$ cat src/rtl/karatsuba_pkg.sv
// rtl/karatsuba_pkg.sv - shared state encoding and select constants for the Karatsuba sequencer and datapath
package karatsuba_pkg;

  typedef enum logic [2:0] {
    ST_IDLE,
    ST_CLR,
    ST_LO,
    ST_HI,
    ST_MID,
    ST_DONE
  } state_t;

  // Multiplier input / Z write-source selects (sel_x, sel_y, sel_z share one code)
  localparam logic [1:0] SEL_CLR    = 2'b11;
  localparam logic [1:0] SEL_LO     = 2'b01;
  localparam logic [1:0] SEL_HI     = 2'b10;
  localparam logic [1:0] SEL_MID    = 2'b00;

  // T register source select
  localparam logic [1:0] SEL_T_HOLD = 2'b00;
  localparam logic [1:0] SEL_T_MID  = 2'b01;

endpackage

$ cat src/rtl/karatsuba_seq_ctrl_phase_timer.sv
// rtl/karatsuba_seq_ctrl_phase_timer.sv - per-phase multiplier-latency wait counter
module phase_timer #(
  parameter int MULT_LAT = 0,
  parameter int CNT_W    = 4
) (
  input  logic i_clk,
  input  logic i_rst,
  input  logic i_clr,
  output logic o_tc
);

  logic [CNT_W-1:0] r_cnt;

  // Free-running count inside a phase; the FSM clears it on every phase change
  always_ff @(posedge i_clk or negedge i_rst) begin
    if (!i_rst) begin
      r_cnt <= '0;
    end else if (i_clr) begin
      r_cnt <= '0;
    end else begin
      r_cnt <= r_cnt + CNT_W'(1);
    end
  end

  assign o_tc = (r_cnt == CNT_W'(MULT_LAT));

endmodule

$ cat src/rtl/karatsuba_seq_ctrl.sv
// rtl/karatsuba_seq_ctrl.sv - handshaked Karatsuba phase sequencer; KARATSUBA_SEQ_B2B_EN enables DONE->CLR back-to-back
module karatsuba_seq_ctrl
  import karatsuba_pkg::*;
#(
  parameter int MULT_LAT = 0,
  parameter int CNT_W    = 4
) (
  input  logic       i_clk,
  input  logic       i_rst,          // asynchronous, active-low
  input  logic       i_start_valid,
  output logic       o_start_ready,
  input  logic       i_abort,
  output logic       o_res_valid,
  input  logic       i_res_ready,
  output logic       o_load_ab,
  output logic [1:0] o_sel_x,
  output logic [1:0] o_sel_y,
  output logic [1:0] o_sel_z,
  output logic [1:0] o_sel_T,
  output logic       o_en_z,
  output logic       o_en_T,
  output logic       o_busy
);

  state_t r_state;
  state_t w_state_nxt;
  logic   w_tc;
  logic   w_cnt_phase;
  logic   w_tmr_clr;

  // Counter only runs inside the multiplier phases and restarts on any state change
  assign w_cnt_phase = (r_state == ST_LO) || (r_state == ST_HI) || (r_state == ST_MID);
  assign w_tmr_clr   = !w_cnt_phase || (w_state_nxt != r_state);

  phase_timer #(
    .MULT_LAT (MULT_LAT),
    .CNT_W    (CNT_W)
  ) u_phase_timer (
    .i_clk (i_clk),
    .i_rst (i_rst),
    .i_clr (w_tmr_clr),
    .o_tc  (w_tc)
  );

  // State register
  always_ff @(posedge i_clk or negedge i_rst) begin
    if (!i_rst) begin
      r_state <= ST_IDLE;
    end else begin
      r_state <= w_state_nxt;
    end
  end

  // Next-state and output decode; abort wins over every other request
  always_comb begin
    w_state_nxt   = r_state;
    o_start_ready = 1'b0;
    o_load_ab     = 1'b0;
    o_res_valid   = 1'b0;
    o_sel_x       = SEL_CLR;
    o_sel_T       = SEL_T_HOLD;
    o_en_z        = 1'b0;
    o_en_T        = 1'b0;
    o_busy        = (r_state != ST_IDLE);
    case (r_state)
      ST_IDLE: begin
        o_start_ready = 1'b1;
        o_load_ab     = i_start_valid;
        if (i_start_valid) w_state_nxt = ST_CLR;
      end
      ST_CLR: begin
        if (i_abort) begin
          w_state_nxt = ST_IDLE;
        end else begin
          o_en_z      = 1'b1;
          w_state_nxt = ST_LO;
        end
      end
      ST_LO: begin
        o_sel_x = SEL_LO;
        if (i_abort) begin
          w_state_nxt = ST_IDLE;
        end else if (w_tc) begin
          o_en_z      = 1'b1;
          w_state_nxt = ST_HI;
        end
      end
      ST_HI: begin
        o_sel_x = SEL_HI;
        if (i_abort) begin
          w_state_nxt = ST_IDLE;
        end else if (w_tc) begin
          o_en_z      = 1'b1;
          w_state_nxt = ST_MID;
        end
      end
      ST_MID: begin
        o_sel_x = SEL_MID;
        o_sel_T = SEL_T_MID;
        if (i_abort) begin
          w_state_nxt = ST_IDLE;
        end else if (w_tc) begin
          o_en_z      = 1'b1;
          o_en_T      = 1'b1;
          w_state_nxt = ST_DONE;
        end
      end
      ST_DONE: begin
        o_res_valid = 1'b1;
`ifdef KARATSUBA_SEQ_B2B_EN
        o_start_ready = i_res_ready & ~i_abort;
`endif
        if (i_abort) begin
          w_state_nxt = ST_IDLE;
        end else if (i_res_ready) begin
`ifdef KARATSUBA_SEQ_B2B_EN
          if (i_start_valid) begin
            o_load_ab   = 1'b1;
            w_state_nxt = ST_CLR;
          end else begin
            w_state_nxt = ST_IDLE;
          end
`else
          w_state_nxt = ST_IDLE;
`endif
        end
      end
      default: w_state_nxt = ST_IDLE;
    endcase
  end

  assign o_sel_y = o_sel_x;
  assign o_sel_z = o_sel_x;

endmodule
$ cat config.mk
export PLATFORM = asap7
export DESIGN_NAME = karatsuba_seq_ctrl
export DESIGN_NICKNAME = d
export VERILOG_FILES = /design/src/rtl/karatsuba_pkg.sv /design/src/rtl/karatsuba_seq_ctrl_phase_timer.sv /design/src/rtl/karatsuba_seq_ctrl.sv
export SDC_FILE = /design/constraint.sdc
export NUM_CORES = 1
export LEC_CHECK = 0
export ABC_AREA = 1
export BUFFER_PORTS_ARGS = -buffer_cell BUFx2_ASAP7_75t_R
export CAP_MARGIN = 40
export CORE_MARGIN = 1
export CORE_UTILIZATION = 30
export CORNER = BC
export DETAILED_ROUTE_END_ITERATION = 7
export PLACE_DENSITY = 0.53
export SYNTH_ARGS = -nofsm -noshare
export SYNTH_HDL_FRONTEND = slang
export SYNTH_SLANG_ARGS = --single-unit
$ cat constraint.sdc
# times in ps, capacitances in fF
create_clock -name i_clk -period 153 [get_ports i_clk]
set_input_delay 22.95 -clock i_clk [delete_from_list [all_inputs] [get_ports i_clk]]
set_output_delay 22.95 -clock i_clk [all_outputs]
set_load 1 [all_outputs]
# ---- After elaboration in Yosys (flattened, before gate mapping)
# Index checks and enable logic that the tools add are counted.
dict set report word_totals {
  output_inout_bits 14
  wordCells 39
  in_bits 5
  regBits 7
}
dict set report op_classes {
  eq_ne 6
  addsub 1
  reduce_logical 8
  muxes 22
}
# operator n
set op_table {}
lappend op_table {{2-to-1 mux 3 bit} 9}
lappend op_table {{one-hot mux 3 bit (6 select lines)} 1}
lappend op_table {{2-to-1 mux 1 bit} 8}
lappend op_table {{== test 3 x 2 -> 1 bit, second input constant} 2}
lappend op_table {{== test 3 bit, second input constant} 2}
lappend op_table {{one-hot mux 2 bit (3 select lines)} 1}
lappend op_table {{adder 4 x 1 -> 4 bit, second input constant} 1}
lappend op_table {{logical NOT 4 bit} 1}
lappend op_table {{2-to-1 mux 4 bit} 1}
lappend op_table {{== test 3 x 1 -> 1 bit, second input constant} 1}
lappend op_table {{logical NOT 3 bit} 1}
lappend op_table {{logical OR 1 bit} 3}
lappend op_table {{!= test 3 bit} 1}
lappend op_table {{nonzero test 3 bit} 1}
lappend op_table {{OR reduction 3 bit} 1}
lappend op_table {{2-to-1 mux 2 bit} 1}
lappend op_table {{one-hot mux 1 bit (2 select lines)} 1}
lappend op_table {{logical NOT 1 bit} 1}

# ---- Logic depth before layout (Yosys ltp)
# Gate-level depths: netlist (run 1).
dict set report logic_depth {
  depth_word 7
  depth_mapped 8
  mapped_depth_nobuf 7
}

# ---- By module
# A second synthesis (run 1) with hierarchy kept.
dict set report unflattened {
  cells_unflattened 78
  area_unflattened_um2 10.221
}
# module seq_area_each_um2 n_inst area_per_inst_um2 cells_per_inst
set modules_own_cells {}
lappend modules_own_cells {karatsuba_seq_ctrl 1.137 1 7.232 59}
lappend modules_own_cells {phase_timer 1.516 1 2.989 19}

# ---- Least setup slack after synthesis (run 1)
# OpenSTA, ideal clock, no wires.
dict set report synth_path {
  path_type {register -> register}
  from {reg r_state[1]}
  to {reg u_phase_timer.r_cnt[1]}
  n_path_buf 0
  required_time_ps 137.8
  setup_ps 15.2
  stages_incl_launch_ff 8
  arrival_ps 154.1
  path_slack_ps -16.3
  cell_sequence {DFFASRHQNx1 -> INVx4 -> NAND2x2 -> NAND2x1 -> NOR2x1 -> OAI21x1 -> NAND2x2 -> NOR3x1}
}
dict set report synth_between {
  elab_chain_cells 6
  word_cells_on_any_way 22
  cone_classes {eq/ne (6); mux (11); reduce/logical (5)}
}
# item line_no
set synth_lines {}
lappend synth_lines {{start: declaration} karatsuba_seq_ctrl.sv:25} ;# state_t r_state;
lappend synth_lines {{start signal: assignment} karatsuba_seq_ctrl.sv:50} ;# r_state <= w_state_nxt;
lappend synth_lines {{2-to-1 mux 3 bit, or another cell as far along} karatsuba_seq_ctrl.sv:115} ;# end else if (i_res_ready) begin
lappend synth_lines {{2-to-1 mux 3 bit, or another cell as far along} karatsuba_seq_ctrl.sv:113} ;# if (i_abort) begin
lappend synth_lines {{one-hot mux 3 bit (6 select lines) / logical OR 1 bit (equally long branches)} {karatsuba_seq_ctrl.sv:65, karatsuba_seq_ctrl.sv:32}}
lappend synth_lines {{!= test 3 bit / logical NOT 1 bit (equally long branches)} karatsuba_seq_ctrl.sv:33} ;# assign w_tmr_clr = !w_cnt_phase || (w_state_nxt != r_state);
lappend synth_lines {{logical OR 1 bit *} karatsuba_seq_ctrl.sv:33}
lappend synth_lines {{2-to-1 mux 4 bit *} karatsuba_seq_ctrl_phase_timer.sv:18} ;# end else if (i_clr) begin
lappend synth_lines {{end signal: assignment} karatsuba_seq_ctrl_phase_timer.sv:21} ;# r_cnt <= r_cnt + CNT_W'(1);
lappend synth_lines {{end: declaration} karatsuba_seq_ctrl_phase_timer.sv:12} ;# logic [CNT_W-1:0] r_cnt;
# Mark *: on every way between the ends. The rest lies on a longest branch, timed or not.

# ---- Worst setup path after layout (run 1)
dict set report layout_path {
  from {reg r_state[1]}
  to {out o_en_z}
}
dict set report layout_between {
  elab_chain_cells 3
  word_cells_on_any_way 6
  cone_classes {eq/ne (4); mux (1); reduce/logical (1)}
}
# item line_no
set layout_lines {}
lappend layout_lines {{== test 3 x 2 -> 1 bit / == test 3 bit (equally long branches)} karatsuba_seq_ctrl.sv:65} ;# case (r_state)
lappend layout_lines {{OR reduction 3 bit (no source line)} n/a}
lappend layout_lines {{one-hot mux 1 bit (2 select lines) *} karatsuba_seq_ctrl.sv:65}
lappend layout_lines {{end: declaration} karatsuba_seq_ctrl.sv:20} ;# output logic o_en_z,
# Marks and branches as above.

==> flow_metrics.env, run 1 <==
export IMPL_endpoint_kind="output port"
export IMPL_wl_per_cell_um=1.030
export IMPL_cp_arrival_ps=153
export IMPL_placed_cells=147
export IMPL_yosysTopAreaCellShare=0.2940
export IMPL_wl_m4_um=11
export IMPL_cts_sinks=7
export IMPL_grt_pass1_wl_um=299
export IMPL_crit_path_max_fanout=5
export IMPL_fin_cells=165
export IMPL_yosysTopAreaCell="DFFASRHQNx1"
export IMPL_intPower_uw=353.9
export IMPL_peakVddDrop_mv=17.69
export IMPL_yosysWarnings=1
export IMPL_clkTransAtPathRegs_ps=13
export IMPL_cpPeakStageDelay_ps=42
export IMPL_grt_util_all_layers=0.04019
export IMPL_design_area_um2=14.81
export IMPL_grt_overflow=0
export IMPL_wirelength_um=170
export IMPL_status="complete, but fails checks"
export IMPL_mostFrequentLayoutCells="BUFx3 (36), INVx1 (11), BUFx2 (11)"
export IMPL_cts_tree="built"
export IMPL_maxSlewViolCount=0
export IMPL_start_util=0.3064
export IMPL_cp_top_family="flip-flops"
export IMPL_nFillCells=172
export IMPL_syn_avg_cell_area_um2=0.1220
export IMPL_skew_ps=2.603
export IMPL_seq_area_um2=2.654
export IMPL_grt_max_degree=8
export IMPL_start_kind="register"
export IMPL_clkPwrFrac=0.166
export IMPL_hpwl_um=142.1
export IMPL_dr_wl_m3_um=87
export IMPL_cts_made_buffers=3
export IMPL_drive_gt1_frac=0.5760
export IMPL_fp_coreArea_um2=29.45
export IMPL_drc_errors=0
export IMPL_ys_seq_elements=7
export IMPL_finalCriticalPeriod_ps=176.4
export IMPL_place_ws_ps=-9.002
export IMPL_layout_commonest_cell="BUFx3"
export IMPL_switchingPower_uw=239.0
export IMPL_insertion_delay_ps=28
export IMPL_grt_pass1_vias=710
export IMPL_gp_congestion=0.4693
export IMPL_crit_type="reg2out"
export IMPL_cp_cell_sequence="BUFx6f > AND2x4 > NAND2x2 > NAND2x1 > AO21x1 > BUFx3"
export IMPL_vias_per_cell=4.364
export IMPL_p_sw_frac=0.4031
export IMPL_root_buffer="BUFx2"
export IMPL_syn_area_um2=9.025
export IMPL_setup_violations=19
export IMPL_nNetsFinal=131
export IMPL_first_pass_iters=2
export IMPL_setup_ws_ps=-23.39
export IMPL_rsz0062_at_grt="true"
export IMPL_fp_dieW_um=7.484
export IMPL_dpl_instance_area_um2=12.70
export IMPL_clk_path_buf_depth=2
export IMPL_htreeDepth=1
export IMPL_synth_seq_area_share=0.2940
export IMPL_multi_input_area_um2=5.322
export IMPL_ant_nets=0
export IMPL_min_path_type="in2async"
export IMPL_synth_cells=74
export IMPL_synth_distinct_cells=23
export IMPL_maxCapViolCount=0
export IMPL_drt_first_iter_violations=6
export IMPL_areaGrowthSynthToFinish_pct=64.14
export IMPL_p_per_area_nw_per_um2=40020
export IMPL_final_hold_viol_count=0
export IMPL_max_freq_ghz=5.669
export IMPL_critPathSlowestCell="DFFASRHQNx1"
export IMPL_required_ps=130
export IMPL_seqPwrFrac=0.135
export IMPL_ios=19
export IMPL_row_count=20
export IMPL_portBuffers=17
export IMPL_synthTopCellsByArea="DFFASRHQNx1 (29%), NOR3x1 (8.9%), NOR2x1 (6.8%)"
export IMPL_p_comb_frac=0.699
export IMPL_via_count=720
export IMPL_slew_headroom=0.8792
export IMPL_violations="setup timing"
export IMPL_dieArea_um2=56.01
export IMPL_tightest_slew_ps=38.67
export IMPL_path_buf_inv=2
export IMPL_period_share=1.153
export IMPL_wl_m2_um=65
export IMPL_diodes=0
export IMPL_die_y_um=7.484
export IMPL_p_leak_uw=0.01070
[synthesized netlist by cell type]
library cell and n:
AND2x2 3, AND3x1 1, AND3x2 1, AO21x1 4
AO21x2 1, AOI21x1 3, BUFx2 5, BUFx6f 1
DFFASRHQNx1 7, INVx1 12, INVx3 1, INVx4 1
NAND2x1 6, NAND2x2 4, NOR2x1 7, NOR2x2 3
NOR3x1 5, OAI21x1 4, OR2x2 1, TIEHIx1 1
TIELOx1 1, XNOR2x2 1, XOR2x2 1
[logic make-up (layout without fill, tap and decap cells)]
kind of cell | count (synthesis) | after routing | share of synthesized area
compound gates | 12 | 12 | 0.1405
buf+inv | 20 | 65 | 0.1325
flops | 7 | 7 | 0.2940
simple gates | 31 | 31 | 0.3877
xor+xnor | 2 | 2 | 0.03554
other cells | 2 | 8 | 0.009693
[repair_timing]
item                                    CTS  global route
endpoints found under the setup margin   17            20
gates resized for setup                  13             2
setup buffers                             9             5
pin swaps                                 8             6
hold endpoints to repair                  7             0
hold buffers                              1             0
[cell type report]
class	count	share of cell area
Tap cell	40	0.07874
Inverter	14	0.04724
Tie cell	8	0.02362
Clock buffer	4	0.03051
Timing Repair Buffer	47	0.2815
Sequential cell	7	0.1791
Multi-Input combinational cell	45	0.3593
[registers in the layout, indices dropped and copies added, names as in the netlist]
register	flops
r_state	3
u_phase_timer.r_cnt	4
[layer usage]
layer	global-route usage	share of wire	vias to the layer above
M1	-	-	312
M2	0.07652	0.38	367
M3	0.08801	0.51	30
M4	0.01595	0.065	11
M5	0.01407	0.041	0
M6	0	0	0
M7	0	0	-
[worst paths after layout]
kind                       slack [ps]                     end  cells after the start                    from
min in group i_clk                 19              r_state[2]                      3                 i_abort
setup / recovery                  -23                  o_en_z                      6              r_state[1]
max in group asynchronous         139              r_state[2]                      2                   i_rst
setup reg to reg                  -19  u_phase_timer.r_cnt[0]                      9              r_state[1]
hold reg to reg                    66  u_phase_timer.r_cnt[0]                      3  u_phase_timer.r_cnt[0]
hold / removal                      1  u_phase_timer.r_cnt[1]                      2                   i_rst
[power by group through the flow]
stage | clock, uW | sequential, uW | combinational, uW
2_1_floorplan | 0 | 87.6 | 224
3_3_place_gp | 0 | 80.0 | 338
3_5_place_dp | 0 | 80.4 | 339
4_1_cts | 99.6 | 80.1 | 402
5_1_grt | 102 | 81.1 | 432
6_report | 98.3 | 80.3 | 414
[through the flow]
stage | hold slack, ps | util | power (uW) | setup TNS (ps)
after global placement | 28.05 | 0.4312 | 418.3 | -27.78
final | 1.234 | 0.5030 | 592.8 | -288.3
after global routing | 0.6051 | 0.5030 | 615.1 | -391.4
after detailed placement | 28.20 | 0.4312 | 419.1 | -33.28
after CTS | 0.7303 | 0.4886 | 581.4 | -296.5
after floorplan | 6.047 | - | 312.1 | -82.30
Note: power is estimated with default switching activity, not from simulation.
==> run 2, diff against run 1 <==
- CORE_ASPECT_RATIO: unset -> 1.25
- SETUP_SLACK_MARGIN: unset -> 20.0
==> run 2 against run 1 <==
Net effect: the run still ends with setup timing unresolved; core utilization up 2.8 points; critical path type unchanged; first-iteration DRC count down 83%; total power up 3.0%; critical path depth unchanged; global-route usage up 0.65 points; non-clock buffer count up 1; routed wire length up 12%.
==> flow_metrics.env, run 2 (synthesized netlist as in run 1, its figures left out) <==
export IMPL_tns_ps=-441.8
export IMPL_clkTransAtPathRegs_ps=11
export IMPL_status="complete, but fails checks"
export IMPL_cp_top_family="buffers and inverters"
export IMPL_cp_cell_sequence="BUFx3 > INVx4 > NAND2x2 > AO21x2 > BUFx3 > BUFx3"
export IMPL_tightest_slew_ps=28.23
export IMPL_violations="setup timing"
export IMPL_drt_first_iter_violations=1
export IMPL_crit_path_max_fanout=4
export IMPL_critPathSlowestCell="DFFASRHQNx1"
export IMPL_placed_cells=153
export IMPL_start_kind="register"
export IMPL_htreeDepth=1
export IMPL_areaGrowthSynthToFinish_pct=69.79
export IMPL_row_count=22
export IMPL_diodes=0
export IMPL_via_count=725
export IMPL_crit_type="reg2out"
export IMPL_p_per_area_nw_per_um2=39850
export IMPL_layout_commonest_cell="BUFx3"
export IMPL_fin_cells=170
export IMPL_root_buffer="BUFx2"
export IMPL_cts_made_buffers=3
export IMPL_grt_max_degree=8
export IMPL_grt_pass1_wl_um=338
export IMPL_setup_ws_ps=-31.36
export IMPL_nNetsFinal=132
export IMPL_drive_gt1_frac=0.6032
export IMPL_required_ps=130
export IMPL_setup_violations=19
export IMPL_crit_top_cell="BUFx3"
export IMPL_insertion_delay_ps=28
export IMPL_die_y_um=8.131
export IMPL_cts_sinks=7
export IMPL_max_freq_ghz=5.424
export IMPL_skew_ps=1.408
export IMPL_largestRegisters="u_phase_timer.r_cnt (4), r_state (3)"
export IMPL_portBuffers=17
export IMPL_maxCapViolCount=0
export IMPL_peakVddDrop_mv=18.04
export IMPL_clk_path_buf_depth=2
export IMPL_ant_nets=0
export IMPL_vias_per_cell=4.265
export IMPL_period_share=1.205
export IMPL_hpwl_um=155.9
export IMPL_cp_arrival_ps=161
export IMPL_final_core_util=0.5308
export IMPL_fp_dieW_um=6.905
export IMPL_endpoint_kind="output port"
export IMPL_wl_per_cell_um=1.118
export IMPL_nFillCells=171
export IMPL_rsz0062_at_grt="true"
export IMPL_path_buf_inv=4
export IMPL_min_path_type="in2async"
export IMPL_fp_coreArea_um2=28.87
export IMPL_grt_overflow=0
export IMPL_largest_register="u_phase_timer.r_cnt"
export IMPL_final_hold_viol_count=0
export IMPL_finalCriticalPeriod_ps=184.4
export IMPL_maxSlewViolCount=0
export IMPL_grt_pass1_vias=753
export IMPL_p_leak_uw=0.01096
export IMPL_largest_register_ffs=4
export IMPL_gp_congestion=0.4684
export IMPL_first_pass_iters=2
export IMPL_cts_tree="built"
export IMPL_cpPeakStageDelay_ps=49
export IMPL_ios=19
export IMPL_grt_util_all_layers=0.04665
export IMPL_slew_headroom=0.9118
export IMPL_mostFrequentLayoutCells="BUFx3 (37), INVx1 (10), BUFx2 (9)"
export IMPL_dieArea_um2=56.14
export IMPL_wirelength_um=190
export IMPL_drc_errors=0
export IMPL_start_util=0.3126
==> run 2: cell types whose count changed in the layout (fill, tap and decap cells not counted), sizes merged <==
cell	before	now
BUF	51	52
==> run 2: final cells by class <==
class / count / area [um2] / area share
Tap cell: 44 / 1.283 / 0.08373
Inverter: 14 / 0.7290 / 0.04757
Timing Repair Buffer: 48 / 4.476 / 0.2921
Sequential cell: 7 / 2.654 / 0.1732
Tie cell: 8 / 0.3499 / 0.02284
Clock buffer: 4 / 0.2916 / 0.01903
Multi-Input combinational cell: 45 / 5.540 / 0.3616
==> run 2: path summary, 6_finish.rpt <==
kind	from	endpoint	slack, ps	cells after the start
max	r_state[1]	o_sel_y[1]	-31	6
min	i_rst	u_phase_timer.r_cnt[1]	2	2
max reg2reg	r_state[1]	u_phase_timer.r_cnt[1]	-26	9
min reg2reg	u_phase_timer.r_cnt[0]	u_phase_timer.r_cnt[0]	61	3
max in group asynchronous	i_rst	r_state[0]	140	2
min in group i_clk	i_abort	r_state[2]	9	2
==> run 2: timing repair <==
item	4_1_cts	5_1_grt
pin swaps	11	8
hold buffers	1	0
gates resized for setup	21	6
setup buffers	12	0
endpoints found under the setup margin	20	20
hold endpoints to repair	7	0
==> run 2: routing by layer <==
layer  up-vias  routed length (um)  global-route usage
M4           6                  11             0.01312
M2         375                  67             0.08864
M3          30                 106              0.1054
M1         314                   -                   -
M5           0                   4             0.01710
M7           -                   0                   0
M6           0                   0                   0
==> run 2: report_power, final <==
| group | internal (uW) | total [uW] | switching, uW |
|---|---|---|---|
| logic | 258 | 472 | 214 |
| clock network | 34.4 | 60.1 | 25.7 |
| registers | 66.9 | 78.3 | 11.4 |
==> run 2: stage by stage <==
stage	cell area (um2)	hold WS [ps]	setup slack [ps]	power, uW
5_1_grt	15.32	2.609	-36.51	634.5
6_report	15.32	1.797	-31.36	610.6
2_1_floorplan	9.317	6.047	-16.09	315.2
3_5_place_dp	12.99	28.26	-13.74	435.4
4_1_cts	15.02	2.220	-31.83	604.0
3_3_place_gp	12.99	28.26	-13.29	435.5
==> run 2: worst register-to-register path, stage delays in order, from the launching register on <==
cell         delay [ps]
DFFASRHQNx1          48
BUFx3                19
INVx4                 6
NAND2x2              13
AO21x2               20
BUFx3                13
OAI21x1              11
NOR2x2               11
NAND2x2              13
NOR3x1               11
==> run 3, diff against run 2 <==
- ABC_AREA: 1 -> unset
- PLACE_DENSITY: 0.53 -> 0.54
==> run 3 against run 2 <==
Net effect: the run still ends with setup timing unresolved; core utilization is 1.9 points lower; routed wire length is 13% lower; sequential share of layout area is 4.4 points higher; die area is 12% lower; largest cell class unchanged; highest routed layer unchanged.
==> flow_metrics.env, run 3 <==
export IMPL_largest_register="u_phase_timer.r_cnt"
export IMPL_clkPwrFrac=0.127
export IMPL_final_core_util=0.5116
export IMPL_cts_made_buffers=3
export IMPL_clk_path_buf_depth=2
export IMPL_start_util=0.3158
export IMPL_crit_cells=6
export IMPL_drc_errors=0
export IMPL_seqPwrFrac=0.160
export IMPL_switchingPower_uw=167.9
export IMPL_r2r_end="u_phase_timer.r_cnt[0]"
export IMPL_layout_commonest_cell="BUFx3"
export IMPL_grt_util_all_layers=0.04663
export IMPL_synth_distinct_cells=23
export IMPL_gp_congestion=0.4987
export IMPL_finalCriticalPeriod_ps=179.8
export IMPL_diodes=0
export IMPL_ys_seq_elements=7
export IMPL_r2r_start="u_phase_timer.r_cnt[1]"
export IMPL_largestRegisters="u_phase_timer.r_cnt (4), r_state (3)"
export IMPL_intPower_uw=300.7
export IMPL_cpPeakStageDelay_ps=42
export IMPL_fin_cells=136
export IMPL_status="complete, but fails checks"
export IMPL_grt_pass1_vias=685
export IMPL_synth_seq_area_share=0.3514
export IMPL_synthFlopType="DFFASRHQNx1"
export IMPL_wirelength_um=166
export IMPL_ios=19
export IMPL_start_kind="register"
export IMPL_htreeDepth=1
export IMPL_crit_path_start="r_state[2]"
export IMPL_row_count=20
export IMPL_dieArea_um2=49.36
export IMPL_areaGrowthSynthToFinish_pct=61.98
export IMPL_grt_max_degree=8
export IMPL_multi_input_area_um2=3.995
export IMPL_maxCapViolCount=0
export IMPL_grt_overflow=0
export IMPL_cp_arrival_ps=157
export IMPL_rsz0062_at_grt="true"
export IMPL_ant_nets=0
export IMPL_violations="setup timing"
export IMPL_p_leak_uw=0.008649
export IMPL_path_buf_inv=3
export IMPL_cts_sinks=7
export IMPL_drive_gt1_frac=0.6875
export IMPL_yosys_top_cells_count="AND2x2 (8), DFFASRHQNx1 (7), BUFx2 (5), INVx1 (5)"
export IMPL_seq_area_um2=2.654
export IMPL_syn_avg_cell_area_um2=0.1280
export IMPL_cts_tree="built"
export IMPL_r2r_slack_ps=-1
export IMPL_period_share=1.175
export IMPL_max_freq_ghz=5.562
export IMPL_nNetsFinal=102
export IMPL_slew_headroom=0.8691
export IMPL_setup_violations=16
export IMPL_cp_top_family="flip-flops"
export IMPL_final_hold_viol_count=0
export IMPL_skew_ps=1.600
export IMPL_crit_type="reg2out"
export IMPL_required_ps=130
export IMPL_nFillCells=146
export IMPL_yosysTopAreaCell="DFFASRHQNx1"
export IMPL_via_count=642
export IMPL_largest_register_ffs=4
export IMPL_grt_pass1_wl_um=294
export IMPL_async_reset_ff_frac=1.000
export IMPL_synth_most_common_cell="AND2x2"
export IMPL_crit_path_max_fanout=5
export IMPL_cp_cell_sequence="BUFx6f > INVx4 > AND3x4 > OA21x2 > OA21x2 > BUFx3"
export IMPL_synth_cells=59
export IMPL_syn_area_um2=7.552
export IMPL_portBuffers=17
export IMPL_drt_first_iter_violations=1
export IMPL_reg2regPathDepth=6
export IMPL_die_y_um=7.609
export IMPL_clkTransAtPathRegs_ps=11
export IMPL_hold_ws_ps=2.134
export IMPL_root_buffer="BUFx2"
export IMPL_setup_ws_ps=-26.80
export IMPL_critPathSlowestCell="DFFASRHQNx1"
export IMPL_first_pass_iters=2
export IMPL_wl_per_cell_um=1.221
export IMPL_hpwl_um=126.9
export IMPL_placed_cells=121
export IMPL_synthTopCellsByArea="DFFASRHQNx1 (35%), AND2x2 (9.3%), XOR2x2 (6.4%)"
export IMPL_min_path_type="in2async"
export IMPL_p_sw_frac=0.3583
export IMPL_p_per_area_nw_per_um2=38310
export IMPL_mostFrequentLayoutCells="BUFx3 (23), BUFx2 (11), AND2x2 (7), DFFASRHQNx1 (7), TIEHIx1 (7)"
export IMPL_endpoint_kind="output port"
export IMPL_yosysWarnings=1
export IMPL_yosysTopAreaCellShare=0.3514
export IMPL_crit_top_cell="OA21x2"
export IMPL_insertion_delay_ps=27
export IMPL_tightest_slew_ps=41.88
export IMPL_p_comb_frac=0.713
export IMPL_tns_ps=-273.2
export IMPL_maxSlewViolCount=0
export IMPL_peakVddDrop_mv=11.07
export IMPL_vias_per_cell=4.721
export IMPL_fp_dieW_um=6.487
export IMPL_fp_coreArea_um2=23.91
[run 3: cell types whose count changed in the layout (fill, tap and decap cells not counted), sizes merged, moves of 4 or more]
cell and change:
NOR2 -9, AND2 +5, NAND2 -7, NOR3 -5
BUF -12, INV -8, OR3 +4, AND3 +4
AO21 -4
[run 3: worst max path at each step]
stage,endpoint,slack (ps)
after floorplan,u_phase_timer.r_cnt[2],3
after global placement,o_en_z,-3
after detailed placement,o_en_z,-2
after CTS,o_sel_x[1],-26
after global routing,o_en_z,-30
final,o_en_z,-27
[run 3: worst reg2reg max path: cells and delay by family (launching register included)]
kind	cells	stage delay [ps]
AOI/OAI and AO/OA	1	28
DFF	1	43
and+or+nand+nor	2	47
buffers and inverters	3	32
[run 3: repair_timing]
item,in CTS,in global routing
hold endpoints to repair,7,0
setup buffers,9,1
setup endpoints to repair,19,20
pin swaps,12,8
gates resized for setup,10,14
hold buffers,1,0
[run 3: layout make-up]
class                   count  share of cell area
multi-input cells          35              0.3266
clock buffers               4             0.02384
flip-flops and latches      7              0.2169
well taps                  40             0.09535
repair buffers             36              0.2753
inverters                   6             0.03337
tie cells                   8             0.02861
[run 3: power by group through the flow]
stage               logic [uW]  clock network [uW]  registers (uW)
floorplan                  191                   0            66.5
global placement           228                   0            77.9
detailed placement         227                   0            78.7
CTS                        281                61.0            74.7
global route               347                62.6            76.1
finish                     334                59.5            75.1
[run 3: stage by stage]
step | power, uW | setup WS [ps] | instance area [um2]
finish | 468.6 | -26.80 | 12.23
global route | 485.3 | -29.96 | 12.23
CTS | 417.0 | -25.53 | 11.62
detailed placement | 305.8 | -1.739 | 10.21
global placement | 306.0 | -2.617 | 10.21
floorplan | 257.6 | 3.086 | 7.990
[run 3: logic make-up (layout without fill, tap and decap cells)]
logic type                count (synthesis)  count (layout)  synth area share
and+or+nand+nor                          24              24            0.2992
DFF                                       7               7            0.3514
AOI/OAI and AO/OA                         8               8            0.1236
xor gates and xnor gates                  3               3           0.06371
buffers and inverters                    15              46            0.1506
other                                     2               8           0.01158
[run 3: per-layer routing]
| layer | up-vias | wire, um | track usage |
|---|---|---|---|
| M4 | 11 | 12 | 0.01274 |
| M7 | - | 0 | 0 |
| M2 | 345 | 59 | 0.08726 |
| M6 | 0 | 0 | 0 |
| M1 | 253 | - | - |
| M3 | 33 | 86 | 0.1009 |
| M5 | 0 | 9 | 0.02650 |
